===== src/rtl/ppu_palette_out_if.sv =====
// Purpose : bundles the per-dot pixel stream, the CPU palette port and the
//           frame-buffer write port of the PPU palette/output stage.
// Ports   : no clock or reset here; those stay scalar ports on the module.
//   Pixel stream : pixel, x_idx, scanline, render_en, grayscale (to stage)
//   CPU port     : pal_we, pal_addr, pal_wdata (to stage), pal_rdata (from stage)
//   FB port      : fb_we, fb_addr, fb_data, frame_done (from stage)
//   modport slave  : the palette stage itself
//   modport master : whoever drives dots and CPU accesses and sinks fb writes
interface ppu_palette_out_if;
  // pixel stream from the render/priority stage
  logic [4:0]  pixel;
  logic [9:0]  x_idx;
  logic [9:0]  scanline;
  logic        render_en;
  logic        grayscale;

  // CPU ($2007) palette port
  logic        pal_we;
  logic [4:0]  pal_addr;
  logic [7:0]  pal_wdata;
  logic [7:0]  pal_rdata;

  // frame-buffer write port
  logic        fb_we;
  logic [15:0] fb_addr;
  logic [5:0]  fb_data;
  logic        frame_done;

  modport slave (
    input  pixel, x_idx, scanline, render_en, grayscale,
    input  pal_we, pal_addr, pal_wdata,
    output pal_rdata,
    output fb_we, fb_addr, fb_data, frame_done
  );

  modport master (
    output pixel, x_idx, scanline, render_en, grayscale,
    output pal_we, pal_addr, pal_wdata,
    input  pal_rdata,
    input  fb_we, fb_addr, fb_data, frame_done
  );
endinterface


===== src/rtl/ppu_palette_out.sv =====
// Purpose : resolves the per-dot 5-bit palette address through the 32-entry
//           palette RAM, applies grayscale/render-enable, writes visible dots
//           to the frame buffer; also hosts the CPU palette read/write port.
// Latency : dot at cycle t -> fb_* at t+2; CPU read data 1 cycle after address.
// Backpressure: none; the frame-buffer sink must take one write per cycle.
// Ports:
//   i_clk    - system clock
//   i_reset  - synchronous active-high reset
//   bus      - ppu_palette_out_if.slave (pixel stream, CPU port, FB port)
module ppu_palette_out #(
  parameter int          H_VISIBLE = 256,
  parameter int          V_VISIBLE = 240,
  parameter logic [15:0] FB_BASE   = 16'h0000
) (
  input  logic              i_clk,
  input  logic              i_reset,
  ppu_palette_out_if.slave  bus
);

  localparam logic [9:0] LP_H      = 10'(H_VISIBLE);
  localparam logic [9:0] LP_V      = 10'(V_VISIBLE);
  localparam logic [9:0] LP_H_LAST = 10'(H_VISIBLE - 1);
  localparam logic [9:0] LP_V_LAST = 10'(V_VISIBLE - 1);

  // $10/$14/$18/$1C share storage with $00/$04/$08/$0C.
  function automatic logic [4:0] f_mirror(input logic [4:0] a);
    if (a[4] && (a[1:0] == 2'b00)) begin
      return {1'b0, a[3:0]};
    end
    return a;
  endfunction

  // ------------------------------------------------------------------
  // Palette storage
  // ------------------------------------------------------------------
  logic [5:0] r_pal [32];

  logic [4:0] w_cpu_idx;
  assign w_cpu_idx = f_mirror(bus.pal_addr);

  // Only six colour bits are stored; the top two bits of write data are dropped.
  logic w_unused_wdata;
  assign w_unused_wdata = ^bus.pal_wdata[7:6];

  // Reads below sample r_pal before this edge's update, so a same-cycle
  // write never disturbs a lookup and is itself never lost.
  always_ff @(posedge i_clk) begin
    if (i_reset) begin
      for (int i = 0; i < 32; i++) begin
        r_pal[i] <= 6'h00;
      end
    end else if (bus.pal_we) begin
      r_pal[w_cpu_idx] <= bus.pal_wdata[5:0];
    end
  end

  // CPU read: registered every cycle, old data on read-during-write.
  logic [7:0] r_pal_rdata;

  always_ff @(posedge i_clk) begin
    if (i_reset) begin
      r_pal_rdata <= 8'h00;
    end else begin
      r_pal_rdata <= {2'b00, r_pal[w_cpu_idx]};
    end
  end

  assign bus.pal_rdata = r_pal_rdata;

  // ------------------------------------------------------------------
  // S0: qualify the dot, pick the lookup index, form the fb address
  // ------------------------------------------------------------------
  logic        w_s0_vld;
  logic        w_s0_last;
  logic        w_s0_vblank;
  logic [4:0]  w_s0_idx;
  logic [15:0] w_s0_addr;

  assign w_s0_vld    = (bus.x_idx < LP_H) && (bus.scanline < LP_V);
  assign w_s0_last   = (bus.x_idx == LP_H_LAST) && (bus.scanline == LP_V_LAST);
  assign w_s0_vblank = (bus.scanline >= LP_V);

  // Colour 0 of every sub-palette shows the universal backdrop, and with
  // rendering disabled the whole screen is backdrop.
  always_comb begin
    w_s0_idx = 5'd0;
    if (bus.render_en && (bus.pixel[1:0] != 2'b00)) begin
      w_s0_idx = f_mirror(bus.pixel);
    end
  end

  // Row pitch is 256 regardless of H_VISIBLE, so the address is a concat.
  assign w_s0_addr = {bus.scanline[7:0], bus.x_idx[7:0]} + FB_BASE;

  // ------------------------------------------------------------------
  // S1: palette entry read, dot attributes carried alongside
  // ------------------------------------------------------------------
  logic        r_s1_vld;
  logic        r_s1_last;
  logic        r_s1_gray;
  logic [5:0]  r_s1_entry;
  logic [15:0] r_s1_addr;

  always_ff @(posedge i_clk) begin
    if (i_reset) begin
      r_s1_vld   <= 1'b0;
      r_s1_last  <= 1'b0;
      r_s1_gray  <= 1'b0;
      r_s1_entry <= 6'h00;
      r_s1_addr  <= FB_BASE;
    end else begin
      r_s1_vld   <= w_s0_vld;
      r_s1_last  <= w_s0_last;
      r_s1_gray  <= bus.grayscale;
      r_s1_entry <= r_pal[w_s0_idx];
      r_s1_addr  <= w_s0_addr;
    end
  end

  // ------------------------------------------------------------------
  // frame_done arming
  // ------------------------------------------------------------------
  // Armed out of reset. Firing disarms it; any dot below the visible area
  // re-arms it, so a repeated last dot within one frame cannot pulse twice.
  // The re-arm is listed last: a vblank dot in S0 is newer than the last
  // dot in S1 and must win.
  logic r_armed;
  logic w_fire;

  assign w_fire = r_s1_vld && r_s1_last && r_armed;

  always_ff @(posedge i_clk) begin
    if (i_reset) begin
      r_armed <= 1'b1;
    end else begin
      if (w_fire) begin
        r_armed <= 1'b0;
      end
      if (w_s0_vblank) begin
        r_armed <= 1'b1;
      end
    end
  end

  // ------------------------------------------------------------------
  // S2: grayscale and registered frame-buffer write
  // ------------------------------------------------------------------
  logic        r_fb_we;
  logic [15:0] r_fb_addr;
  logic [5:0]  r_fb_data;
  logic        r_frame_done;
  logic [5:0]  w_s1_colour;

  // Grayscale keeps only the luma row of the NES colour grid.
  assign w_s1_colour = r_s1_gray ? (r_s1_entry & 6'h30) : r_s1_entry;

  always_ff @(posedge i_clk) begin
    if (i_reset) begin
      r_fb_we      <= 1'b0;
      r_fb_addr    <= FB_BASE;
      r_fb_data    <= 6'h00;
      r_frame_done <= 1'b0;
    end else begin
      r_fb_we      <= r_s1_vld;
      r_fb_addr    <= r_s1_addr;
      r_fb_data    <= w_s1_colour;
      r_frame_done <= w_fire;
    end
  end

  assign bus.fb_we      = r_fb_we;
  assign bus.fb_addr    = r_fb_addr;
  assign bus.fb_data    = r_fb_data;
  assign bus.frame_done = r_frame_done;

endmodule

===== src/flat_wrapper.sv =====
// flat-port wrapper written by rule: the top's interface ports become plain ports
module ppu_palette_out_flat 
#(
  parameter int          H_VISIBLE = 256,
  parameter int          V_VISIBLE = 240,
  parameter logic [15:0] FB_BASE   = 16'h0000
)
  (i_clk, i_reset, bus_pixel, bus_x_idx, bus_scanline, bus_render_en, bus_grayscale, bus_pal_we, bus_pal_addr, bus_pal_wdata, bus_pal_rdata, bus_fb_we, bus_fb_addr, bus_fb_data, bus_frame_done);
  ppu_palette_out_if bus_i ();
  input  logic i_clk;
  input  logic i_reset;
  input wire logic [$bits(bus_i.pixel)-1:0] bus_pixel;
  input wire logic [$bits(bus_i.x_idx)-1:0] bus_x_idx;
  input wire logic [$bits(bus_i.scanline)-1:0] bus_scanline;
  input wire logic [$bits(bus_i.render_en)-1:0] bus_render_en;
  input wire logic [$bits(bus_i.grayscale)-1:0] bus_grayscale;
  input wire logic [$bits(bus_i.pal_we)-1:0] bus_pal_we;
  input wire logic [$bits(bus_i.pal_addr)-1:0] bus_pal_addr;
  input wire logic [$bits(bus_i.pal_wdata)-1:0] bus_pal_wdata;
  output wire logic [$bits(bus_i.pal_rdata)-1:0] bus_pal_rdata;
  output wire logic [$bits(bus_i.fb_we)-1:0] bus_fb_we;
  output wire logic [$bits(bus_i.fb_addr)-1:0] bus_fb_addr;
  output wire logic [$bits(bus_i.fb_data)-1:0] bus_fb_data;
  output wire logic [$bits(bus_i.frame_done)-1:0] bus_frame_done;
  assign bus_i.pixel = bus_pixel;
  assign bus_i.x_idx = bus_x_idx;
  assign bus_i.scanline = bus_scanline;
  assign bus_i.render_en = bus_render_en;
  assign bus_i.grayscale = bus_grayscale;
  assign bus_i.pal_we = bus_pal_we;
  assign bus_i.pal_addr = bus_pal_addr;
  assign bus_i.pal_wdata = bus_pal_wdata;
  assign bus_pal_rdata = bus_i.pal_rdata;
  assign bus_fb_we = bus_i.fb_we;
  assign bus_fb_addr = bus_i.fb_addr;
  assign bus_fb_data = bus_i.fb_data;
  assign bus_frame_done = bus_i.frame_done;
  ppu_palette_out #(.H_VISIBLE(H_VISIBLE), .V_VISIBLE(V_VISIBLE), .FB_BASE(FB_BASE)) u_core (.i_clk(i_clk), .i_reset(i_reset), .bus(bus_i));
endmodule

===== config.mk =====
export PLATFORM = ihp-sg13g2
export DESIGN_NAME = ppu_palette_out_flat
export DESIGN_NICKNAME = d
export VERILOG_FILES = /design/src/rtl/ppu_palette_out_if.sv /design/src/rtl/ppu_palette_out.sv /design/src/flat_wrapper.sv
export SDC_FILE = /design/constraint.sdc
export NUM_CORES = 1
export LEC_CHECK = 0
export ABC_AREA = 1
export BUFFER_PORTS_ARGS = -buffer_cell sg13g2_buf_1
export CORE_MARGIN = 22
export CORE_UTILIZATION = 54
export DETAILED_ROUTE_END_ITERATION = 7
export PLACE_DENSITY = 0.74
export SKIP_CTS_REPAIR_TIMING = 1
export SLEW_MARGIN = 20
export SYNTH_ARGS = -nofsm -noshare
export SYNTH_HDL_FRONTEND = slang
export SYNTH_SLANG_ARGS = --single-unit

===== constraint.sdc =====
create_clock -name i_clk -period 1.2 [get_ports i_clk]
set_clock_uncertainty 0.2 [all_clocks]
set_input_delay 0.12 -clock i_clk [delete_from_list [all_inputs] [get_ports i_clk]]
set_output_delay 0.12 -clock i_clk [all_outputs]
set_load 0.005 [all_outputs]

-- Word-level counts from Yosys, hierarchy flattened
Memories as Yosys holds them, arrays and structs flattened. A register that Yosys moved wholly into a read port is not among the register bits.
Cells that the tools add are included.
- $add $sub $neg: 0
- multipliers: 0
- divide/modulo/power cells: 0
- $lt $le $gt $ge: 3
- equal/unequal tests: 2
- shifts and indexed selects: 0
- muxes and demuxes: 16
- bitwise operators: 0
- reductions and logical operators: 13
- operators by type and width (cell ; count):
    $mux 5 ; 6
    $eq 10x8->1 const B ; 2
    $ge 10x8->1 const B ; 1
    $lt 10x8->1 const B ; 1
    $lt 10x9->1 const B ; 1
    $mux 1 ; 9
    $logic_and 1x1->1 ; 7
    $mux 6 ; 1
    $reduce_or 6->1 ; 1
    $logic_not 2->1 ; 2
    $reduce_or 2->1 ; 2
    $reduce_bool 2->1 ; 1
- register bits after elaboration: 46
- latch bits: 0
- bits in writable memories: 192
- ROM bits: 0
- input bits: 43
- output and inout port bits: 32
- logic and storage cells: 46
- memories kept: 1
- memory list (name ; words ; width ; read ports ; clocked after Yosys merged registers in ; wr ports ; RTL line ; source):
    u_core.r_pal ; 32 ; 6 ; 2 ; 2 ; 32 ; ppu_palette_out.sv:36 ; logic [5:0] r_pal [32];

-- Longest topological paths before layout
Gate-level depths: netlist of run 1.
- depth after elaboration: 6
- depth in mapped cells: 13
- mapped depth without buffers: 11

-- Worst setup path before layout of run 1
No wires, ideal clock.
- kind: input to register
- start: input bus_render_en
- end: register u_core.r_s1_entry[5] (read register of u_core.r_pal)
- library setup time: 0.126 ns
- arrival time: 0.878 ns
- required time: 0.874 ns
- slack: -0.005 ns
- cell stages on the path: 12
- path buffers: 3
- path through: nand2_1 > buf_4 > nand2_2 > nand2_2 > buf_8 > buf_4 > o21ai_1 > nand3_1 > nand2_1 > nand2_1 > nand2_1 > a21oi_1
- cells in the longest elaborated chain, start to end: 2
- ends and longest elaborated chain (what ; RTL line ; source):
    from (decl) ; flat_wrapper.sv:15 ; input wire logic [$bits(bus_i.render_en)-1:0] bus_render_en;
    $logic_and 1x1->1 ; ppu_palette_out.sv:87 ; if (bus.render_en && (bus.pixel[1:0] != 2'b00)) begin
    $mux 5 ; ppu_palette_out.sv:87 ;
    to (decl) ; ppu_palette_out.sv:101 ; logic [5:0] r_s1_entry;
Every way passes these cells.
A chain may end at the register's enable or synchronous reset.

-- Final worst setup path of run 1
- start: input bus_scanline[8]
- end: register u_core.r_s1_vld
- cells in the longest elaborated chain, start to end: 2
- ends and longest elaborated chain (what ; RTL line ; source):
    from (decl) ; flat_wrapper.sv:14 ; input wire logic [$bits(bus_i.scanline)-1:0] bus_scanline;
    $lt 10x8->1 ; ppu_palette_out.sv:79 ; assign w_s0_vld = (bus.x_idx < LP_H) && (bus.scanline < LP_V);
    $logic_and 1x1->1 ; ppu_palette_out.sv:79 ;
    to (signal assigned) ; ppu_palette_out.sv:112 ; r_s1_vld <= w_s0_vld;
    to (decl) ; ppu_palette_out.sv:98 ; logic r_s1_vld;
Every way passes these cells.

==> reports/qor.csv, run 1 <==
metric;value;unit
outcome;complete, but fails checks;
failing checks;negative hold slack, negative setup slack;
Hold WC Path Type;in -> reg;
worst path cell trace;buf_1 -> dlygate4sd3_1 -> nor2_1 -> o21ai_1 -> nor4_1 -> dlygate4sd3_1;
Synth warnings;1;
synth-to-layout area growth;28.65;%
Post-Syn Area;20770;sq um
initial core utilization;55.01;%
GRT Residual Overflow;0;
first-pass GRT wire length;78260;microns
Worst path depth;6;
Yosys reg bits;224;
crit share post-route;111.5;%
io pins;75;
CP required;1.18;ns
top-area cell type share of the netlist area;52.85;%
crit-path leading delay family;buffers and inverters;
Max IR drop VDD;26.52;mV
DRC;0;
top cell type by total area after synthesis;dfrbpq_1;
Reg clk slew, reported paths;0.03;ns
worst r2r dst;u_core.r_s1_entry[0];
Buffers on Ports;70;
final setup fails;2;
CTS H-Tree Depth;2;
most used cell, CP;dlygate4sd3_1;
Cell variety after synth;30;
Metal4 WL;5011;microns
Worst Hold Margin;-0.1858;ns
WP buf/inv;3;
Final WS setup;-0.1375;ns
largest net degree at the start of global routing;9;
die height;240.1;microns
NumNets Final;1941;
Cells after Synth;1366;
vias;11490;
crit path kind;in -> reg;
R2R depth;8;
Final ANT Viol Nets;0;
Pleak;844.8;nW
hold path startpoint;bus_scanline[5];
post-DR vias/cell;6.057;
Rel. slew slack;86.81;%
top post-synthesis cells by area;dfrbpq_1, nand2_1, o21ai_1, a21oi_1, a22oi_1;
worst-path maximum fanout;2;
max-fanout violation count;0;
CTS tree;done;
DRT Wirelength;54720;microns
Critical R2R Launch;u_core.r_pal[17][0];
Critical Path AT;1.31;ns
number of max-cap violations;0;
dpl cell area;24670;sq um
clock sinks;224;
vias in the first global route;10930;
initial antenna violation count;0;
core area;37750;sq um
fmax;0.7477;GHz
total power;17.33;mW
RSZ-0062 raised after global routing;true;
routed length on Metal3;23350;microns
Startpoint Class;input pin;
Seq/Total Area, Yosys;52.85;%
Worst-Margin Slew;0.3308;ns
Clock Latency Late Sink;0.31;ns
Rows;51;
Tmin final;1.338;ns
die width;240.1;microns
fin area;26720;sq um
Metal2 WL;26340;microns
Pre-antenna DRT Iters;5;
pwr dens;648.6;nW/um^2
Num CTS Buffers;33;
tap cells;0;
Die Footprint;57650;sq um
Final Hold Fails;2;
largest stage delay on the critical path;0.42;ns
share of cells above drive strength 1;12.71;%
CTS root buf;buf_8;
CP endpoint kind;flop;
drt initial violations;910;
Slowest-stage cell, CP;dlygate4sd3_1;
# diodes;0;
CTS Buffer Depth;3;
syn avg cell area;15.20;sq um
Slew Limit Fails;0;
Worst Setup EP;u_core.r_s1_vld;
DP Wirelength;42290;microns
Final GP Congestion;0.5788;
Worst Setup SP;bus_scanline[8];
R2R setup slack;0.06;ns
routed wire length per instance;28.86;microns
GRT Total Usage;11.78;%
-- placed cells by master, fill, tap and decap left out --
cell type and count:
a21oi_1 122, a21oi_2 10, a221oi_1 4, a22oi_1 74, and2_1 4, and3_1 1
buf_1 226, buf_16 28, buf_2 38, buf_4 23, buf_8 36, dfrbpq_1 222
dfrbpq_2 2, dlygate4sd3_1 27, inv_1 91, inv_2 21, inv_4 8, nand2_1 270
nand2_2 26, nand2b_1 49, nand3_1 33, nand3b_1 6, nand4_1 1, nor2_1 48
nor2_2 35, nor2b_1 30, nor2b_2 1, nor3_1 5, nor3_2 12, nor4_1 6
nor4_2 1, o21ai_1 209, or2_1 1, tiehi 224, tielo 2
-- logic make-up (layout without fill, tap and decap cells) --
family / count (synthesis) / count (layout) / share of synthesized area [%]
other cells: 2 / 226 / 0.06990
buf+inv: 192 / 498 / 6.772
simple gates: 529 / 529 / 21.16
flops: 224 / 224 / 52.85
compound gates: 419 / 419 / 19.15
-- power breakdown --
part	internal (mW)	total, mW	switching (mW)
sequential	10.3	10.3	0.0416
combinational	0.460	1.24	0.778
clock	3.67	5.80	2.12
-- synth_stat cells --
library cell  count
a21oi_1         128
nor3_1            5
nor4_1            7
a22oi_1          74
nand2_1         283
o21ai_1         209
nor2_1           53
a221oi_1          4
nand2_2          13
buf_8             5
inv_2            21
a21oi_2           4
nor2_2           30
inv_1            94
dfrbpq_1        224
or2_1             1
nand2b_1         49
buf_4             7
nor3_2           12
buf_2            18
nand3b_1          6
tiehi             1
and2_1            4
nand3_1          33
nor2b_1          31
tielo             1
and3_1            1
inv_4             5
nand4_1           1
buf_1            42
-- routing by layer --
metal / track usage [%] / share of wire, % / vias to the layer above
Metal5: 0 / 0.040 / -
Metal4: 1.006 / 9.2 / 4
Metal3: 18.52 / 43 / 635
Metal2: 28.80 / 48 / 5252
Metal1: - / - / 5594
-- area by class of cell --
| type | count | area (sq um) |
|---|---|---|
| Fill cell | 1835 | 11040 |
| Sequential cell | 224 | 10980 |
| Multi-Input combinational cell | 948 | 8486 |
| Timing Repair Buffer | 345 | 3491 |
| Inverter | 120 | 734.8 |
| Clock buffer | 33 | 1388 |
| Tie cell | 226 | 1640 |
-- state kept, by name (all words and copies together), names as in the netlist --
register and cells:
u_core.r_s1_entry 6, u_core.bus.fb_we 1, u_core.r_armed 1, u_core.r_s1_addr 16
u_core.r_pal 168, u_core.r_s1_gray 1, u_core.bus.frame_done 1, u_core.bus.fb_addr 16
u_core.r_s1_vld 1, u_core.bus.fb_data 6, u_core.bus.pal_rdata 6, u_core.r_s1_last 1
-- worst min path at each step --
stage                                        to  slack, ns  cells after the start
after CTS                       u_core.r_s1_vld      -0.26                      2
after detailed placement  u_core.bus.fb_addr[0]       0.05                      1
after global routing       u_core.r_s1_addr[13]      -0.21                      2
final                      u_core.r_s1_addr[13]      -0.19                      2
after floorplan                 u_core.r_s1_vld      -0.02                      1
after global placement    u_core.bus.fb_addr[4]       0.05                      1
-- stage by stage --
stage	util [%]	TNS, ns	std cells	worst slack (ns)
6_report	70.77	-0.1701	1896	-0.1375
2_1_floorplan	-	-0.006545	1590	-0.002182
5_1_grt	70.77	-0.4275	1896	-0.1817
4_1_cts	69.02	-1.525	1866	-0.1031
3_3_place_gp	65.35	-45.62	1833	-0.4180
3_5_place_dp	65.35	-49.39	1833	-0.4162
Power figures use the tool's default switching activity.
==> run 2: changes to the inputs <==
CORE_MARGIN = 17   (was 22)
HOLD_SLACK_MARGIN = 0.03   (was not set)
==> run 2 against run 1 <==
Sequential power is essentially flat. Sequential cell count is the same. Global-route usage grew 0.88 points. Via count shrank 0.39%. Count of clock-buffer cells in the layout is the same. The flow still finishes with violations (negative hold slack, negative setup slack). Combinational power grew 4%. Critical path type unchanged. Core utilization grew 0.78 points. Register-to-register slack lost 0.07 ns. Clock power shrank 0.7%. Setup slack gained 0.11 ns. Wire length shrank 2.9%.
==> reports/qor.csv, run 2 (same netlist as run 1, synthesis figures left out) <==
metric;value;unit
Worst Hold Margin;-0.1896;ns
Startpoint Class;input pin;
Power Internal;14.43;mW
Psw;2.907;mW
fmax;0.8148;GHz
Critical R2R Launch;u_core.r_pal[1][2];
Reg with most FFs;u_core.r_pal;
failing checks;negative hold slack, negative setup slack;
io pins;75;
Buffers on Ports;70;
Clock Latency Late Sink;0.31;ns
pwr dens;643.4;nW/um^2
outcome;complete, but fails checks;
Max IR drop VDD;18.10;mV
initial antenna violation count;0;
Pleak;836.7;nW
Switching Fraction;16.77;%
commonest non-fill, non-tap cell in the layout;nand2_1;
die height;230.1;microns
Die Footprint;52950;sq um
Metal2 WL;25780;microns
Combinational Power Share;7.4;%
Clk pwr share;33.2;%
vias in the first global route;10790;
dpl cell area;24800;sq um
first-pass GRT wire length;76570;microns
tap cells;0;
die width;230.1;microns
Rel. slew slack;86.09;%
Pre-antenna DRT Iters;5;
CTS tree;done;
Tmin final;1.227;ns
GRT Total Usage;12.66;%
initial core utilization;55.14;%
core area;37660;sq um
Final ANT Viol Nets;0;
Rows;51;
Hold WC Path Type;in -> reg;
Reg clk slew, reported paths;0.03;ns
Flop pwr share;59.4;%
Critical Path AT;1.21;ns
CP required;1.18;ns
R2R depth;8;
# diodes;0;
WHS Endpoint;u_core.r_s1_addr[10];
worst path cell trace;buf_2 -> nand2_2 -> nand2_2 -> nand2_2 -> buf_8 -> buf_4 -> a21oi_1 -> o21ai_1 -> nand2_1 -> nand2_1 -> nand2_1 -> nand2_1 -> a21oi_2;
CTS H-Tree Depth;2;
drt initial violations;939;
routed wire length per instance;27.94;microns
synth-to-layout area growth;29.74;%
post-DR vias/cell;6.015;
cell count of the worst hold path;3;
post-placement worst setup slack;-0.4712;ns
share of cells above drive strength 1;13.88;%
commonest cells after routing, fill and taps aside;nand2_1, tiehi, buf_1;
crit-path leading delay family;simple AND/OR/NAND/NOR gates;
Slew Limit Fails;0;
DRC;0;
final setup fails;2;
Slowest-stage cell, CP;nand2_2;
fin area;26940;sq um
Num CTS Buffers;33;
crit path kind;in -> reg;
largest net degree at the start of global routing;9;
R2R setup slack;-0.01;ns
max-fanout violation count;0;
GRT Residual Overflow;0;
Metal4 WL;4430;microns
NumNets Final;1947;
Final WS setup;-0.02732;ns
DRT Wirelength;53140;microns
CTS root buf;buf_8;
Final GP Congestion;0.5392;
RSZ-0062 raised after global routing;true;
crit share post-route;102.3;%
worst r2r dst;u_core.r_s1_entry[2];
worst-path maximum fanout;8;
CP endpoint kind;flop;
CTS Buffer Depth;3;
Worst-Margin Slew;0.3487;ns
Final Hold Fails;1;
clock sinks;224;
number of max-cap violations;0;
max reg flops;168;
vias;11440;
DP Wirelength;41650;microns
largest stage delay on the critical path;0.14;ns
WP buf/inv;3;
hold path startpoint;bus_scanline[2];
routed length on Metal3;22840;microns
most used cell, CP;nand2_1;
[run 2: power by group through the flow]
stage / sequential, mW / combinational (mW) / clock [mW]
finish: 10.3 / 1.29 / 5.76
CTS: 10.3 / 1.13 / 5.76
global placement: 10.4 / 1.10 / 0
global route: 10.3 / 1.39 / 6.03
detailed placement: 10.4 / 1.12 / 0
floorplan: 10.4 / 0.638 / 0
[run 2: worst max path at each step]
stage / cells past startpoint / endpoint / start / slack [ns]
floorplan: 13 / u_core.r_s1_entry[1] / bus_render_en / -0.002
finish: 13 / u_core.r_s1_entry[2] / bus_render_en / -0.03
CTS: 12 / u_core.r_s1_entry[0] / bus_render_en / -0.16
global route: 13 / u_core.r_s1_entry[2] / bus_render_en / -0.06
global placement: 12 / u_core.r_s1_entry[0] / bus_render_en / -0.46
detailed placement: 12 / u_core.r_s1_entry[0] / bus_render_en / -0.47
[run 2: tightest hold or removal path: cells and delay by family]
| kind | cells | cell delay [ns] |
|---|---|---|
| and+or+nand+nor | 1 | 0.04 |
| buffers and inverters | 2 | 0.11 |
[run 2: layer usage]
metal / share of wire [%] / vias to the layer above / GRT usage, %
Metal1: - / 5604 / -
Metal2: 49 / 5193 / 31.45
Metal3: 43 / 629 / 19.88
Metal4: 8.3 / 14 / 0.5450
Metal5: 0.16 / - / 0
[run 2: layout make-up]
| type | count | area, sq um |
|---|---|---|
| Multi-Input combinational cell | 948 | 8484 |
| Tie cell | 226 | 1640 |
| Sequential cell | 224 | 10980 |
| Inverter | 120 | 745.7 |
| Fill cell | 1772 | 10720 |
| Timing Repair Buffer | 351 | 3701 |
| Clock buffer | 33 | 1388 |
[run 2: metrics by stage]
stage	TNS, ns	utilization [%]	total power [mW]	std cells
2_1_floorplan	-0.006545	-	11.00	1590
3_3_place_gp	-48.62	65.86	11.48	1845
3_5_place_dp	-52.88	65.86	11.50	1845
4_1_cts	-0.6972	69.54	17.18	1878
5_1_grt	-0.1589	71.54	17.72	1902
6_report	-0.04019	71.54	17.34	1902
==> run 3: changes to the inputs <==
--- a/config.mk
+++ b/config.mk
@@ -11,4 +11,5 @@
 export CORE_UTILIZATION = 54
 export DETAILED_ROUTE_END_ITERATION = 7
+export GPL_TIMING_DRIVEN = 0
 export HOLD_SLACK_MARGIN = 0.03
 export PLACE_DENSITY = 0.74
==> constraint.sdc (replaced) <==
create_clock -name i_clk -period 1.2 [get_ports i_clk]
set_clock_uncertainty 0.2 [all_clocks]
set_input_delay 0.18 -clock i_clk [delete_from_list [all_inputs] [get_ports i_clk]]
set_output_delay 0.18 -clock i_clk [all_outputs]
set_load 0.005 [all_outputs]
==> run 3 against run 2 <==
The flow still finishes with violations (negative hold slack, negative setup slack). Register-to-register slack lost 0.02 ns. Design area is 0.53% higher. Wire length is 11% higher. Combinational power rose by 12%. Critical path depth grew 3. Sequential share of layout area decreased by 0.25 points. Sequential power about the same. Via count grew 3.0%. Hold slack improved by 0.12 ns. Non-clock buffer count down 53. Critical path type unchanged. Highest routed layer unchanged.
==> reports/qor.csv, run 3 (same netlist as run 1, synthesis figures left out) <==
metric;value;unit
# diodes;0;
Rows;51;
CTS H-Tree Depth;2;
post-DR vias/cell;6.370;
dpl cell area;23470;sq um
CTS Buffer Depth;3;
Final GP Congestion;0.5771;
first-pass GRT wire length;80950;microns
largest net degree at the start of global routing;9;
final setup fails;23;
pwr dens;644.8;nW/um^2
Final ANT Viol Nets;0;
NumNets Final;1894;
Hold WC Path Type;in -> reg;
routed wire length per instance;31.87;microns
GRT Residual Overflow;0;
Final Hold Fails;2;
Worst Hold Margin;-0.06999;ns
tap cells;0;
worst-path maximum fanout;5;
DRT Wirelength;58920;microns
max reg flops;168;
CP required;1.17;ns
Metal4 WL;7069;microns
Reg clk slew, reported paths;0.03;ns
Num CTS Buffers;33;
Buffers on Ports;67;
crit path kind;in -> reg;
Reg with most FFs;u_core.r_pal;
Die Footprint;52950;sq um
CTS tree;done;
outcome;complete, but fails checks;
Worst-Margin Slew;0.3140;ns
die width;230.1;microns
RSZ-0062 raised after global routing;true;
crit share post-route;116.1;%
initial antenna violation count;0;
Final WS setup;-0.1933;ns
commonest non-fill, non-tap cell in the layout;nand2_1;
dpl cells;1733;
Pleak;848.1;nW
share of cells above drive strength 1;17.14;%
vias;11780;
Rel. slew slack;87.48;%
commonest cells after routing, fill and taps aside;nand2_1, tiehi, dfrbpq_1;
drt initial violations;1274;
Critical Path AT;1.36;ns
Clock Latency Late Sink;0.31;ns
fin area;27090;sq um
clock sinks;224;
failing checks;negative hold slack, negative setup slack;
Tmin final;1.393;ns
CTS root buf;buf_8;
Pre-antenna DRT Iters;5;
synth-to-layout area growth;30.42;%
fmax;0.7177;GHz
CP endpoint kind;flop;
initial core utilization;55.14;%
routed length on Metal3;25060;microns
vias in the first global route;10550;
Finished Layout Cells;1849;
fin util;71.92;%
DRC;0;
io pins;75;
die height;230.1;microns
Metal2 WL;25900;microns
Slew Limit Fails;0;
DP Wirelength;44930;microns
GRT Total Usage;13.76;%
number of max-cap violations;0;
max-fanout violation count;0;
Max IR drop VDD;18.18;mV
Startpoint Class;input pin;
core area;37660;sq um
[run 3: metal layers]
metal	track usage [%]	up-vias	share of wire [%]
Metal4	1.585	109	12
Metal5	0.03978	-	1.5
Metal1	-	5487	-
Metal3	22.14	907	43
Metal2	32.47	5276	44
[run 3: power breakdown]
group / switching (mW) / internal, mW / total (mW)
logic: 0.894 / 0.550 / 1.44
registers: 0.0419 / 10.3 / 10.3
clock network: 2.05 / 3.67 / 5.73
[run 3: cell type report]
| class | count | area, sq um |
|---|---|---|
| Clock buffer | 33 | 1388 |
| Multi-Input combinational cell | 948 | 8718 |
| Tie cell | 226 | 1640 |
| Buffer | 72 | 881.8 |
| Inverter | 120 | 760.2 |
| Fill cell | 1691 | 10580 |
| Timing Repair Buffer | 226 | 2722 |
| Sequential cell | 224 | 10980 |
[run 3: worst paths after layout]
path                              from                       to  slack, ns  cells past startpoint
hold / removal            bus_x_idx[8]         u_core.r_s1_last      -0.07                      4
setup / recovery          bus_pixel[1]     u_core.r_s1_entry[5]      -0.19                     16
setup reg to reg   u_core.r_pal[23][2]  u_core.bus.pal_rdata[2]      -0.03                      6
hold reg to reg   u_core.r_s1_entry[0]    u_core.bus.fb_data[0]       0.05                      2
[run 3: per-stage QoR]
stage / worst slack (ns) / TNS [ns] / power (mW) / hold WS [ns]
after floorplan: -0.06218 / -0.3592 / 11.00 / 0.03865
after global placement: -0.5954 / -68.11 / 11.34 / 0.04744
after detailed placement: -0.9831 / -106.74 / 11.43 / 0.04776
after CTS: -0.6777 / -36.28 / 17.09 / -0.1933
after global routing: -0.1959 / -2.805 / 17.83 / -0.09176
final: -0.1933 / -1.684 / 17.46 / -0.06999
[run 3: worst max-delay path, cell delays in order]
cell and delay [ns]:
buf_1 0.06, nand2_2 0.06, buf_8 0.09, nand2_2 0.05
nand2_2 0.08, buf_8 0.10, buf_16 0.08, buf_16 0.07
buf_1 0.09, nand2b_1 0.06, nand3_1 0.08, nand2_1 0.07
nand2_1 0.08, nand2_1 0.06, nand2_1 0.07, a21oi_2 0.07
